[config.mk]
export PLATFORM = ihp-sg13g2
export DESIGN_NAME = fifo_word_packer
export DESIGN_NICKNAME = d
export VERILOG_FILES = /design/src/rtl/fifo_word_packer.sv
export SDC_FILE = /design/constraint.sdc
export NUM_CORES = 1
export LEC_CHECK = 0
export BUFFER_PORTS_ARGS = -buffer_cell sg13g2_buf_2
export CAP_MARGIN = 20
export CORE_MARGIN = 20
export CORE_UTILIZATION = 35
export CTS_CLUSTER_DIAMETER = 50
export DETAILED_ROUTE_END_ITERATION = 7
export SLEW_MARGIN = 20
export SYNTH_ARGS = -nofsm -noshare
export SYNTH_HDL_FRONTEND = slang
export SYNTH_SLANG_ARGS = --single-unit
export TNS_END_PERCENT = 100
[constraint.sdc]
create_clock -name clk -period 1.8 [get_ports clk]
set_input_delay 0.36 -clock clk [delete_from_list [all_inputs] [get_ports clk]]
set_output_delay 0.36 -clock clk [all_outputs]
set_load 0.05 [all_outputs]
[src/rtl/fifo_word_packer.sv]
// Byte FIFO read-side consumer: pops bytes and packs BYTES of them into one little-endian word.
// A partial word is flushed once the FIFO has stayed empty for TIMEOUT cycles.
module fifo_word_packer #(
  parameter int DATA_W  = 8,
  parameter int BYTES   = 4,
  parameter int TIMEOUT = 16
) (
  input  logic                    clk,
  input  logic                    reset,
  output logic                    RReq,
  input  logic [DATA_W-1:0]       RData,
  input  logic                    EMP,
  output logic [DATA_W*BYTES-1:0] out_data,
  output logic                    out_valid,
  input  logic                    out_ready,
  output logic [3:0]              out_bytes,
  output logic [15:0]             word_count
);

  localparam int             TW   = $clog2(TIMEOUT + 1);
  localparam logic [3:0]     NB   = 4'(BYTES);
  localparam logic [TW-1:0]  TMAX = TW'(TIMEOUT);
  localparam logic [TW-1:0]  TPRE = TW'(TIMEOUT - 1);

  typedef enum logic [1:0] {IDLE, FILL, FULLW, FLUSH} state_t;

  state_t                  state, state_n;
  logic [DATA_W*BYTES-1:0] asm_q, asm_n;
  logic [3:0]              issued, issued_n;
  logic [3:0]              captured, cap_n, captured_n;
  logic                    inflight;
  logic [TW-1:0]           tmo, tmo_n;
  logic                    free, count_en, tmo_hit, full_xfer, flush_xfer, xfer;

  assign RReq = reset && !EMP && (issued < NB);

  always_comb begin
    free  = !out_valid || out_ready;
    cap_n = captured + {3'b000, inflight};
    asm_n = asm_q;
    for (int unsigned i = 0; i < BYTES; i++) begin
      if (inflight && captured == 4'(i)) asm_n[i*DATA_W +: DATA_W] = RData;
    end

    // Flush fires on the edge that would bring tmo to TIMEOUT; a byte landing that edge wins.
    count_en   = EMP && !inflight && (captured != '0) && (state == FILL || state == FLUSH);
    tmo_hit    = count_en && (tmo >= TPRE);
    full_xfer  = (cap_n == NB) && free;
    flush_xfer = tmo_hit && free;
    xfer       = full_xfer || flush_xfer;

    issued_n   = xfer ? '0 : issued + {3'b000, RReq};
    captured_n = xfer ? '0 : cap_n;

    tmo_n = '0;
    if (count_en && !xfer) tmo_n = tmo_hit ? TMAX : tmo + TW'(1);

    if (cap_n == NB && !free)   state_n = FULLW;
    else if (tmo_hit && !free)  state_n = FLUSH;
    else if (issued_n != '0)    state_n = FILL;
    else                        state_n = IDLE;
  end

  always_ff @(posedge clk or negedge reset) begin
    if (!reset) begin
      state      <= IDLE;
      asm_q      <= '0;
      issued     <= '0;
      captured   <= '0;
      inflight   <= 1'b0;
      tmo        <= '0;
      out_data   <= '0;
      out_valid  <= 1'b0;
      out_bytes  <= '0;
      word_count <= '0;
    end else begin
      state    <= state_n;
      asm_q    <= xfer ? '0 : asm_n;
      issued   <= issued_n;
      captured <= captured_n;
      inflight <= RReq;
      tmo      <= tmo_n;
      if (xfer) begin
        out_data  <= asm_n;
        out_bytes <= cap_n;
        out_valid <= 1'b1;
      end else if (out_ready) begin
        out_valid <= 1'b0;
      end
      if (out_valid && out_ready) word_count <= word_count + 16'd1;
    end
  end

endmodule

[ihp-sg13g2_excerpts/config.mk]
# Some lines of ihp-sg13g2/config.mk
# A value set with ?= is a default, which the design's own settings replace.
export DONT_USE_CELLS += \
sg13g2_lgcp_1 \
sg13g2_sighold \
sg13g2_slgcp_1 \
sg13g2_dfrbp_2
export MIN_ROUTING_LAYER    ?= Metal2
export MAX_ROUTING_LAYER    ?= Metal5
[ihp-sg13g2_excerpts/tech.lef]
# Some lines of ihp-sg13g2/lef/sg13g2_tech.lef
LAYER Metal2
  TYPE ROUTING ;
  DIRECTION VERTICAL ;
  PITCH 0.48 ;
  WIDTH 0.20 ;
END Metal2
LAYER Metal3
  TYPE ROUTING ;
  DIRECTION HORIZONTAL ;
  PITCH 0.42 ;
  WIDTH 0.20 ;
END Metal3
LAYER Metal4
  TYPE ROUTING ;
  DIRECTION VERTICAL ;
  PITCH 0.48 ;
  WIDTH 0.20 ;
END Metal4
LAYER Metal5
  TYPE ROUTING ;
  DIRECTION HORIZONTAL ;
  PITCH 0.42 ;
  WIDTH 0.20 ;
END Metal5
# Some lines of ihp-sg13g2/lef/sg13g2_stdcell.lef
SITE CoreSite
  CLASS CORE ;
  SIZE 0.48 BY 3.78 ;
END CoreSite
[ihp-sg13g2_excerpts/setRC.tcl]
# Some lines of ihp-sg13g2/setRC.tcl
# kohm/um and pF/um, for estimates until the routed wires are extracted.
set_layer_rc -layer Metal2 -resistance 2.53519E-03 -capacitance 1.69121E-04
set_layer_rc -layer Metal3 -resistance 1.54329E-03 -capacitance 1.82832E-04
set_layer_rc -layer Metal4 -resistance 6.31424E-04 -capacitance 1.66454E-04
set_layer_rc -layer Metal5 -resistance 6.84051E-04 -capacitance 8.57431E-05
set_wire_rc -signal -resistance 2.07259E-03 -capacitance 1.73072E-04
set_wire_rc -clock -resistance 2.48603E-03 -capacitance 1.44812E-04
[ihp-sg13g2_excerpts/cells.lib]
/* An excerpt, not the whole library; the values are those that the flow read. Cells: for some kinds
   of gate, the type with the most instances after synthesis of the first run. Some cells of the
   worst setup path after layout of the first run are included. Some of that path's arcs have their
   delay table, in full. The other tables are samples, cut to their first index points. Everything
   else is left out. */
/* ihp-sg13g2/lib/sg13g2_stdcell_typ_1p20V_25C.lib */
library (sg13g2_stdcell_typ_1p20V_25C) {
  delay_model : table_lookup;
  capacitive_load_unit (1,pf);
  leakage_power_unit : "1pW";
  time_unit : "1ns";
  voltage_unit : "1V";
  input_threshold_pct_fall : 50;
  input_threshold_pct_rise : 50;
  nom_temperature : 25;
  nom_voltage : 1.2;
  output_threshold_pct_fall : 50;
  output_threshold_pct_rise : 50;
  slew_lower_threshold_pct_fall : 20;
  slew_lower_threshold_pct_rise : 20;
  slew_upper_threshold_pct_fall : 80;
  slew_upper_threshold_pct_rise : 80;
  operating_conditions (sg13g2_stdcell_typ_1p20V_25C) {
    process : 1;
    temperature : 25;
    voltage : 1.2;
  }
  lu_table_template (TIMING_DELAY_7x7ds1) {
    variable_1 : input_net_transition;
    variable_2 : total_output_net_capacitance;
  }
  power_lut_template (passive_POWER_7x1ds1) {
    variable_1 : input_transition_time;
  }
  cell (sg13g2_buf_1) {
    area : 7.2576;
    pin (X) {
      direction : "output";
      function : "A";
      timing () {
        related_pin : "A";
        timing_sense : positive_unate;
        timing_type : combinational;
        cell_rise (TIMING_DELAY_7x7ds1) {
          index_1 ("0.0186, 0.0966, 0.174, 0.3294, 0.6408, 1.263, 2.5074");
          index_2 ("0.001, 0.0234, 0.039, 0.0648, 0.108, 0.18, 0.3");
          values ( \
            "0.0497009, 0.115315, 0.158891, 0.230819, 0.350969, 0.551218, 0.884669", \
            "0.0829743, 0.149228, 0.192875, 0.26469, 0.385024, 0.585176, 0.91895", \
            "0.103788, 0.170779, 0.214343, 0.286279, 0.406452, 0.606907, 0.940268", \
            "0.132908, 0.202704, 0.246186, 0.317797, 0.437829, 0.63809, 0.971759", \
            "0.172056, 0.249008, 0.292117, 0.363637, 0.483223, 0.683356, 1.01661", \
            "0.224761, 0.315172, 0.358203, 0.429152, 0.5489, 0.747993, 1.08054", \
            "0.295565, 0.406667, 0.45348, 0.525325, 0.64542, 0.845755, 1.1786" \
          );
        }
      }
    }
    pin (A) {
      direction : "input";
      capacitance : 0.00226339;
    }
  }
  cell (sg13g2_dfrbpq_1) {
    area : 48.9888;
    cell_leakage_power : 510.516;
    pin (Q) {
      direction : "output";
      function : "IQ";
    }
    pin (CLK) {
      direction : "input";
      capacitance : 0.00276968;
      internal_power () {
        rise_power (passive_POWER_7x1ds1) {
          index_1 ("0.0186, 0.0966, 0.174");
          values ( \
            "0.0110468, 0.0106605, 0.0106869" \
          );
        }
      }
    }
    pin (D) {
      direction : "input";
      capacitance : 0.00141962;
    }
    pin (RESET_B) {
      direction : "input";
      capacitance : 0.00508666;
    }
    ff (IQ,IQN) {
      clear : "RESET_B'";
      clocked_on : "CLK";
      next_state : "D";
    }
  }
  cell (sg13g2_mux2_1) {
    area : 18.144;
    cell_leakage_power : 246.339;
    pin (X) {
      direction : "output";
      function : "(!S*A0)+(S*A1)";
    }
    pin (A0) {
      direction : "input";
      capacitance : 0.00278055;
    }
    pin (A1) {
      direction : "input";
      capacitance : 0.00288461;
    }
    pin (S) {
      direction : "input";
      capacitance : 0.00505031;
    }
  }
  cell (sg13g2_nand3_1) {
    area : 9.072;
    pin (Y) {
      direction : "output";
      function : "!(A*B*C)";
      timing () {
        related_pin : "B";
        timing_sense : negative_unate;
        timing_type : combinational;
        cell_fall (TIMING_DELAY_7x7ds1) {
          index_1 ("0.0186, 0.0966, 0.174, 0.3294, 0.6408, 1.263, 2.5074");
          index_2 ("0.001, 0.0234, 0.039, 0.0648, 0.108, 0.18, 0.3");
          values ( \
            "0.0533148, 0.188643, 0.281644, 0.435409, 0.692412, 1.12095, 1.83511", \
            "0.0793009, 0.223065, 0.316535, 0.470481, 0.727995, 1.15692, 1.87092", \
            "0.0964369, 0.254611, 0.349713, 0.504202, 0.761771, 1.19054, 1.9057", \
            "0.119542, 0.308527, 0.411013, 0.569884, 0.82877, 1.25777, 1.97299", \
            "0.151558, 0.395689, 0.514605, 0.689952, 0.960926, 1.39386, 2.10871", \
            "0.19783, 0.52577, 0.675432, 0.886294, 1.19177, 1.65365, 2.38264", \
            "0.268195, 0.709684, 0.911292, 1.18024, 1.55747, 2.09096, 2.88425" \
          );
        }
      }
    }
    pin (A) {
      direction : "input";
      capacitance : 0.00287977;
    }
    pin (B) {
      direction : "input";
      capacitance : 0.00300949;
    }
    pin (C) {
      direction : "input";
      capacitance : 0.00297917;
    }
  }
  cell (sg13g2_nor2b_1) {
    area : 9.072;
    cell_leakage_power : 130.258;
    pin (Y) {
      direction : "output";
      function : "!(A+!B_N)";
    }
    pin (A) {
      direction : "input";
      capacitance : 0.00292348;
    }
    pin (B_N) {
      direction : "input";
      capacitance : 0.00226593;
    }
  }
  cell (sg13g2_xnor2_1) {
    area : 14.5152;
    cell_leakage_power : 194.767;
    pin (Y) {
      direction : "output";
      function : "!(A^B)";
    }
    pin (A) {
      direction : "input";
      capacitance : 0.00562179;
    }
    pin (B) {
      direction : "input";
      capacitance : 0.00508831;
    }
  }
}
== After elaboration in Yosys (flattened, before gate mapping) ==
Cells that the tools add are included.

* $add $sub $neg: 4
* $lt $le $gt $ge: 2
* Eq/ne operators: 6
* Muxes and demuxes: 14
* Reduce and logical (&&, ||, !) cells: 28

{| class="wikitable"
|+ Operator list
! operator !! number
|-
| two-way mux 32 bit || 1
|-
| two-way mux 8 bit || 4
|-
| adder 16 x 1 -> 16 bit, second input constant || 1
|-
| logical AND 1 bit || 16
|-
| two-way mux 5 bit || 2
|-
| adder 4 x 1 -> 4 bit || 2
|-
| equality test 4 x 2 -> 1 bit, second input constant || 2
|-
| two-way mux 4 bit || 2
|-
| nonzero test 4 bit || 2
|-
| adder 5 x 1 -> 5 bit, second input constant || 1
|-
| greater-or-equal comparator 5 x 4 -> 1 bit, second input constant || 1
|-
| logical NOT 1 bit || 5
|-
| equality test 4 x 1 -> 1 bit, second input constant || 1
|-
| equality test 4 x 3 -> 1 bit, second input constant || 1
|-
| logical NOT 4 bit || 1
|-
| < comparator 4 x 3 -> 1 bit, second input constant || 1
|-
| two-way mux 2 bit || 2
|-
| logical OR 1 bit || 3
|-
| two-way mux 1 bit || 3
|-
| equality test 2 x 1 -> 1 bit, second input constant || 1
|-
| equality test 2 bit, second input constant || 1
|-
| nonzero test 2 bit || 1
|}

* Bits in registers: 101
* Input port bits: 12
* Output and inout port bits: 54
* Word-level logic and storage cells: 64

== Longest topological paths before layout ==
Gate-level depths: netlist of the first run.

* Word-level depth: 12
* Depth in mapped cells: 7
* Mapped depth without buffers: 5

== Worst setup path before layout of the first run ==
No wires, ideal clock.

* Path kind: input -> register
* Start point: in EMP
* End point: reg issued[1]
* Setup time: 0.122 ns
* Arrival time: 1.612 ns
* Data required time: 1.678 ns
* Slack: 0.066 ns
* Stages: 4
* Path through: nor4_1 > nand2_1 > xor2_1 > nor2_1

* Cells in the longest elaborated chain, start to end: 7
* Elaborated cells on any way between the ends: 11
* Those cells by class: add/sub (1); mux (1); reduce/logical (9)

{| class="wikitable"
|+ RTL lines
! item !! line !! source
|-
| from (decl) || 12 || <nowiki>input logic EMP,</nowiki>
|-
| parallel branches: the longest is 6 deep, another holds adder 4 x 1 -> 4 bit || n/a ||
|-
| two-way mux 4 bit * || 52 || <nowiki>issued_n = xfer ? '0 : issued + {3'b000, RReq};</nowiki>
|-
| net issued_n[1] || 29 || <nowiki>logic [3:0] issued, issued_n;</nowiki>
|-
| to (signal assigned) || 79 || <nowiki>issued <= issued_n;</nowiki>
|-
| to (decl) || 29 ||
|}

Mark *: on every way through the listed nets, which the timed path passes.
A chain may end at the register's enable or synchronous reset.

== Worst setup path in the final report of the first run ==
* Start point: reg tmo[0]
* End point: reg out_data[31]

* Cells in the longest elaborated chain, start to end: 4

{| class="wikitable"
|+ RTL lines
! item !! line !! source
|-
| from (decl) || 32 || <nowiki>logic [TW-1:0] tmo, tmo_n;</nowiki>
|-
| from (signal assigned) || 82 || <nowiki>tmo <= tmo_n;</nowiki>
|-
| greater-or-equal comparator 5 x 4 -> 1 bit || 47 || <nowiki>tmo_hit = count_en && (tmo >= TPRE);</nowiki>
|-
| logical AND 1 bit || 47 ||
|-
| logical AND 1 bit || 49 || <nowiki>flush_xfer = tmo_hit && free;</nowiki>
|-
| logical OR 1 bit || 50 || <nowiki>xfer = full_xfer || flush_xfer;</nowiki>
|-
| to (signal assigned) || 84 || <nowiki>out_data <= asm_n;</nowiki>
|-
| to (decl) || 13 || <nowiki>output logic [DATA_W*BYTES-1:0] out_data,</nowiki>
|}

Every way passes these cells.

== Cells and area after synthesis of the first run, for the excerpt's cell types ==
{| class="wikitable"
|+ Cells by type
! library cell !! number !! area (sq um)
|-
| dfrbpq_1 || 100 || 4898.9
|-
| mux2_1 || 69 || 1251.9
|-
| nor2b_1 || 42 || 381.0
|-
| xnor2_1 || 18 || 261.3
|-
| nand3_1 || 9 || 81.6
|-
| buf_1 || 4 || 29.0
|-
| types not in the excerpt (20) || 66 || 633.2
|-
| total || 308 || 7537.0
|}

== Worst setup path after layout of the first run, arc by arc ==
With extracted wires. A load is pins plus wire; the timer also models wire resistance, so a delay can differ from the table's value at that load.

* Path kind: register -> register
* Clock arrival at the launching flip-flop: 0.2937 ns

{| class="wikitable"
|+ Arc by arc
! library cell !! timing arc !! transitions !! input wire delay (ns) !! input transition (ns) !! fanout !! load capacitance (pF) !! arc delay (ns) !! arrival at the output (ns)
|-
| dfrbpq_1 || CLK -> Q || rise -> rise || 0.0000 || 0.0292 || 4 || 0.0216 || 0.2214 || 0.5151
|-
| nand3_1 || B -> Y || rise -> fall || 0.0002 || 0.0948 || 2 || 0.0124 || 0.1514 || 0.6667
|-
| o21ai_1 || A2 -> Y || fall -> rise || 0.0001 || 0.1268 || 2 || 0.0119 || 0.1782 || 0.8450
|-
| nand2b_1 || B -> Y || rise -> fall || 0.0002 || 0.1567 || 4 || 0.0204 || 0.1758 || 1.0210
|-
| a21oi_2 || A2 -> Y || fall -> rise || 0.0002 || 0.1436 || 7 || 0.0515 || 0.2489 || 1.2701
|-
| buf_8 || A -> X || rise -> rise || 0.0005 || 0.2345 || 7 || 0.0302 || 0.1442 || 1.4148
|-
| buf_1 || A -> X || rise -> rise || 0.0001 || 0.0375 || 5 || 0.0271 || 0.1337 || 1.5486
|-
| mux2_1 || S -> X || rise -> fall || 0.0002 || 0.1163 || 1 || 0.0039 || 0.1859 || 1.7347
|}

* Arrival time: 1.7348 ns
* Data required time: 1.9746 ns
* Slack: 0.2399 ns

==> results of run 1 <==
-- cells by family after synthesis --
family / share of synthesized area
xor+xnor: 0.0481
mux: 0.166
compound gates: 0.00746
simple gates: 0.112
buf+inv: 0.0166
flops: 0.650
-- cell usage in the layout, fill, tap and decap left out, drive strengths merged --
master | netlist | routed
a21o | 1 | 1
a22oi | 1 | 1
and4 | 1 | 1
inv | 6 | 18
nor4 | 4 | 4
nor2b | 42 | 42
dfrbpq | 100 | 100
nor2 | 7 | 7
and3 | 2 | 2
or2 | 1 | 1
a21oi | 2 | 2
nand4 | 2 | 2
xor2 | 7 | 7
nand3 | 9 | 9
and2 | 5 | 5
nand2b | 3 | 3
buf | 11 | 117
xnor2 | 18 | 18
nor3 | 4 | 4
nand3b | 1 | 1
o21ai | 1 | 1
mux2 | 69 | 69
nand2 | 11 | 11
-- layer usage --
metal / vias to the layer above / wire length (um) / global-route usage
Metal1: 1349 / - / -
Metal2: 1079 / 6800 / 0.125
Metal3: 16 / 5290 / 0.0779
Metal4: 0 / 50 / 0
Metal5: - / 0 / 0
-- critical path: cells and delay by family (launching register included) --
family / cells / cell delay (ns)
buffers and inverters: 2 / 0.27
AOI/OAI and AO/OA: 2 / 0.43
muxes: 1 / 0.19
DFF: 1 / 0.22
and+or+nand+nor: 2 / 0.33
-- state kept, by name (all words and copies together) (netlist names) --
signal	flops
issued	4
out_data	32
inflight	1
out_valid	1
word_count	16
out_bytes	4
captured	4
tmo	5
asm_q	32
state	1
-- path summary, 6_finish.rpt --
check                                             to  cells past startpoint  slack (ns)
max in group asynchronous  word_count[8]$_DFFE_PN0P_                      4        0.76
min in group asynchronous    out_data[2]$_DFFE_PN0P_                      1        0.29
setup / recovery            out_data[31]$_DFFE_PN0P_                      7        0.24
setup reg to reg            out_data[31]$_DFFE_PN0P_                      7        0.24
hold / removal                      tmo[0]$_DFF_PN0_                      1        0.27
hold reg to reg                     tmo[0]$_DFF_PN0_                      1        0.27
-- layout make-up --
cell class,count,area [um2]
inverter,6,32.7
clock buffer,17,749
multi-input combinational,191,2510
sequential,100,4900
fill,1209,11800
clock inverter,12,65.3
timing repair buffer,100,943
-- where the power goes --
group	switching, mW	internal [mW]	total, mW
Clock	0.657	1.35	2.01
Combinational	1.21	0.964	2.17
Sequential	0.258	4.12	4.38
==> metrics, run 1 <==
status complete, but fails checks; failing checks fanout limit; max-fanout violation count 1; CP endpoint kind flop; DRC viols 0; vias in the first global route 2806; post-synth top area share 0.650; synthesized area 7540 um2; port buffer count 65; Post-DP HPWL 9200 um; crit share post-route 0.867; minimum clock period after layout 1.56 ns; Setup crit start tmo[0]$_DFF_PN0_; worst-path cell chain nand3_1, o21ai_1, nand2b_1, a21oi_2, buf_8, buf_1, mux2_1; ant diodes 0; Cells after Synth 308; max cap viols 0; Final setup viols 0; routed vias 2444; Final ANT Viol Nets 0; Area Growth Syn to Fin 22.1%; PwrDens 930 nW/um2; RePlAce Congestion 0.479; global router's overall resource usage 0.0495; IO Pins 66; Synth cell types 26; vias per inst 5.74; Slew @ Worst Pin 0.352 ns; CTS Hold Bufs 0; CTS Buffer Depth 2; cell taking the most area after synthesis dfrbpq_1; Worst Setup Start Kind flop; Hold Startpoint tmo[4]$_DFF_PN0_; per-cell routed wire length 28.5 um; reg2reg start tmo[0]$_DFF_PN0_; Clock H-tree levels 4; post-layout util 0.438; Setup Crit Path Kind reg2reg; worst vdd ir 11.6 mV; Commonest cells post-synth dfrbpq_1, mux2_1, nor2b_1; layout net count approximately 430; Hold Path Class reg2reg; register area share after synthesis 0.650; Die Area 34900 um2; crit path DAT 1.73 ns; Die X 187 um; Placed Cells 397; Worst EP required between 1.5 and 2 ns; count leader, synth dfrbpq_1; Tapcells 0; Core Area approximately 21000 um2; largest net degree at the start of global routing 17; Max stage delay on crit path 0.25 ns; initial antenna violation count 0; CTS Sinks 100; Placed Area roughly 8400 um2; relative slew slack 0.860; Setup Skew between 0.007 and 0.008 ns; total gr overflow 0; Clk Latency, worst-skew pair 0.30 ns; Rows 38; max-slew violations 0; endpoints failing hold 0; root buf cell buf_8; achievable frequency 0.641 GHz; main area contributors after synthesis dfrbpq_1, mux2_1, nor2b_1; PnR Total Power 8.56 mW; Post-Layout Cell Count 426; die height 187 um; synthesized flop and latch total 100; share of layout cells above drive strength 1 0.221; Synth Warn # 1; Setup Buffers After CTS 0; Syn Nets 320; clock buffer count from CTS 17; Clock transition at path regs 0.03 ns; Main synth FF type dfrbpq_1; first-pass GRT wire length 18900 um; post-route cell area 9200 um2; Post-Syn Area per Cell between 20 and 25 um2; pre-CTS WS 0.150 ns; CP max FO 7; final worst slack about 0.24 ns; Pre-antenna DRT Iters 4; WHS between 0.2 and 0.3 ns; CP max-delay cell a21oi_2; Post-CTS Resized 0; Setup TNS 0 ns; initial DRC count 119; P_leak around 810 nW; unrepaired setup endpoints after global routing no; CTS tree done; Starting Density 0.358; final WL 12100 um
Power figures use the tool's default switching activity.
==> run 2, diff against run 1 <==
--- a/config.mk
+++ b/config.mk
@@ -11,6 +11,7 @@
 export CORE_UTILIZATION = 35
 export CTS_CLUSTER_DIAMETER = 50
 export DETAILED_ROUTE_END_ITERATION = 7
+export GPL_TIMING_DRIVEN = 0
 export SLEW_MARGIN = 20
 export SYNTH_ARGS = -nofsm -noshare
 export SYNTH_HDL_FRONTEND = slang
==> run 2 against run 1 <==
  * The flow still finishes with violations (fanout limit)
  * Critical endpoint is now asm_q[16]$_DFF_PN0_
  * First-iteration DRC count down 9.2%
  * Clock-buffer cell count unchanged
  * Sequential share of layout area is 0.35 points higher
  * Maximum frequency is 4.4% lower
  * Design area shrank 0.65%
  * Die area stayed put
  * Combinational power is essentially flat
  * Highest routed layer unchanged
  * Clock power about the same
  * Sequential cell count unchanged
  * Via count increased by 1.6%
==> metrics, run 2 (synthesis gave the netlist of run 1 again) <==
Core Area 21000 um2; Setup crit start tmo[0]$_DFF_PN0_; routed vias 2484; Max stage delay on crit path 0.22 ns; Slew @ Worst Pin 0.378 ns; most frequent cells in the layout dfrbpq_1, buf_2, mux2_1; # fillers ~1200; CTS Buffer Depth 2; pre-CTS WS -0.461 ns; first-pass GRT wire length 20500 um; initial antenna violation count 0; Die X 187 um; IO Pins 66; share of layout cells above drive strength 1 0.232; CTS Hold Bufs 0; Placed Area 8300 um2; final WL approximately 13000 um; port buffer count 65; ant diodes 0; CP endpoint kind flop; Placed Cells around 400; worst vdd ir 6.78 mV; CP max FO 8; unrepaired setup endpoints after global routing no; relative slew slack 0.849; largest net degree at the start of global routing 17; die height 187 um; CTS tree done; crit share post-route 0.906; per-cell routed wire length between 30 and 40 um; DRC viols 0; CTS Sinks 100; reg2reg start tmo[0]$_DFF_PN0_; most common cell after layout, fill and taps aside dfrbpq_1; Clock H-tree levels 4; Critical Path Most Common Cell buf_2; Setup TNS 0 ns; P_leak 804 nW; achievable frequency 0.613 GHz; Clock transition at path regs 0.03 ns; Area Growth Syn to Fin 21.3%; Reg area 4900 um2; Rows 38; root buf cell buf_8; initial DRC count 108; Tapcells 0; Hold Path Class reg2reg; layout net count around 430; max-fanout violation count 1; Starting Density 0.358; global router's overall resource usage 0.0545; area occupied by multi-input gates 2520 um2; max cap viols 0; PwrDens roughly 930 nW/um2; Setup Crit Path Kind reg2reg; crit path DAT about 1.8 ns; post-route cell area ~9100 um2; max-slew violations 0; Post-Layout Cell Count 426; reg-to-reg slack, setup 0.17 ns; RePlAce Congestion 0.480; status complete, but fails checks; Post-DP HPWL ~9900 um; Final ANT Viol Nets 0; Hold Startpoint tmo[4]$_DFF_PN0_; minimum clock period after layout 1.63 ns; CP max-delay cell dfrbpq_1; worst-path cell chain nand3_1, o21ai_1, nand2b_1, a21oi_2, buf_2, buf_2, buf_2, buf_2, nor2b_1; Die Area roughly 35000 um2; Pre-antenna DRT Iters 4; Final setup viols 0; Clk Latency, worst-skew pair 0.30 ns; Worst EP required 1.98 ns; Worst Setup Start Kind flop; final worst slack 0.168 ns; failing checks fanout limit; endpoints failing hold 0; Setup Skew 0.00570 ns; biggest regs asm_q: 32 flops, out_data: 32 flops, word_count: 16 flops; vias per inst 5.83; vias in the first global route ~2900; total gr overflow 0; clock buffer count from CTS 17
-- run 2: repair_timing --
| action | CTS | global route |
|---|---|---|
| gates resized for setup | 5 | 3 |
| cloned | 0 | 0 |
| setup endpoints to repair | 2 | 18 |
| pin swaps | 1 | 0 |
| setup buffers | 1 | 0 |
-- run 2: power breakdown --
| group | internal, mW | switching (mW) |
|---|---|---|
| Clock | 1.35 | 0.664 |
| Sequential | 4.12 | 0.250 |
| Combinational | 0.923 | 1.23 |
-- run 2: metal layers --
| layer | track usage | vias up | routed length, um |
|---|---|---|---|
| Metal3 | 0.0900 | 10 | 6070 |
| Metal4 | 0 | 0 | 50 |
| Metal5 | 0 | - | 0 |
| Metal1 | - | 1342 | - |
| Metal2 | 0.132 | 1132 | 7010 |
-- run 2: cell type report --
cell class                 count  share of cell area
inverter                       6             0.00357
sequential                   100               0.536
timing repair buffer          89              0.0853
clock inverter                12             0.00714
multi-input combinational    191               0.276
clock buffer                  17              0.0820
buffer                        11              0.0101
-- run 2: stage by stage --
stage	total power, mW	hold WS (ns)	utilization
6_report	8.53	0.257	0.435
3_5_place_dp	6.57	0.253	0.395
3_3_place_gp	6.50	0.253	0.386
4_1_cts	8.63	0.263	0.435
5_1_grt	8.90	0.273	0.435
2_1_floorplan	5.92	0.240	-
-- run 2: worst paths after layout --
check / end / depth (start not counted)
max: asm_q[16]$_DFF_PN0_ / 9
min: tmo[0]$_DFF_PN0_ / 1
max reg2reg: asm_q[16]$_DFF_PN0_ / 9
min reg2reg: tmo[0]$_DFF_PN0_ / 1
max in group asynchronous: out_data[17]$_DFFE_PN0P_ / 4
min in group asynchronous: tmo[4]$_DFF_PN0_ / 1
-- run 2: worst max-delay path, delay by kind of cell, from the launching register on --
family          cells  cell delay, ns
buf+inv             4            0.58
simple gates        3            0.39
compound gates      2            0.33
flops               1            0.22
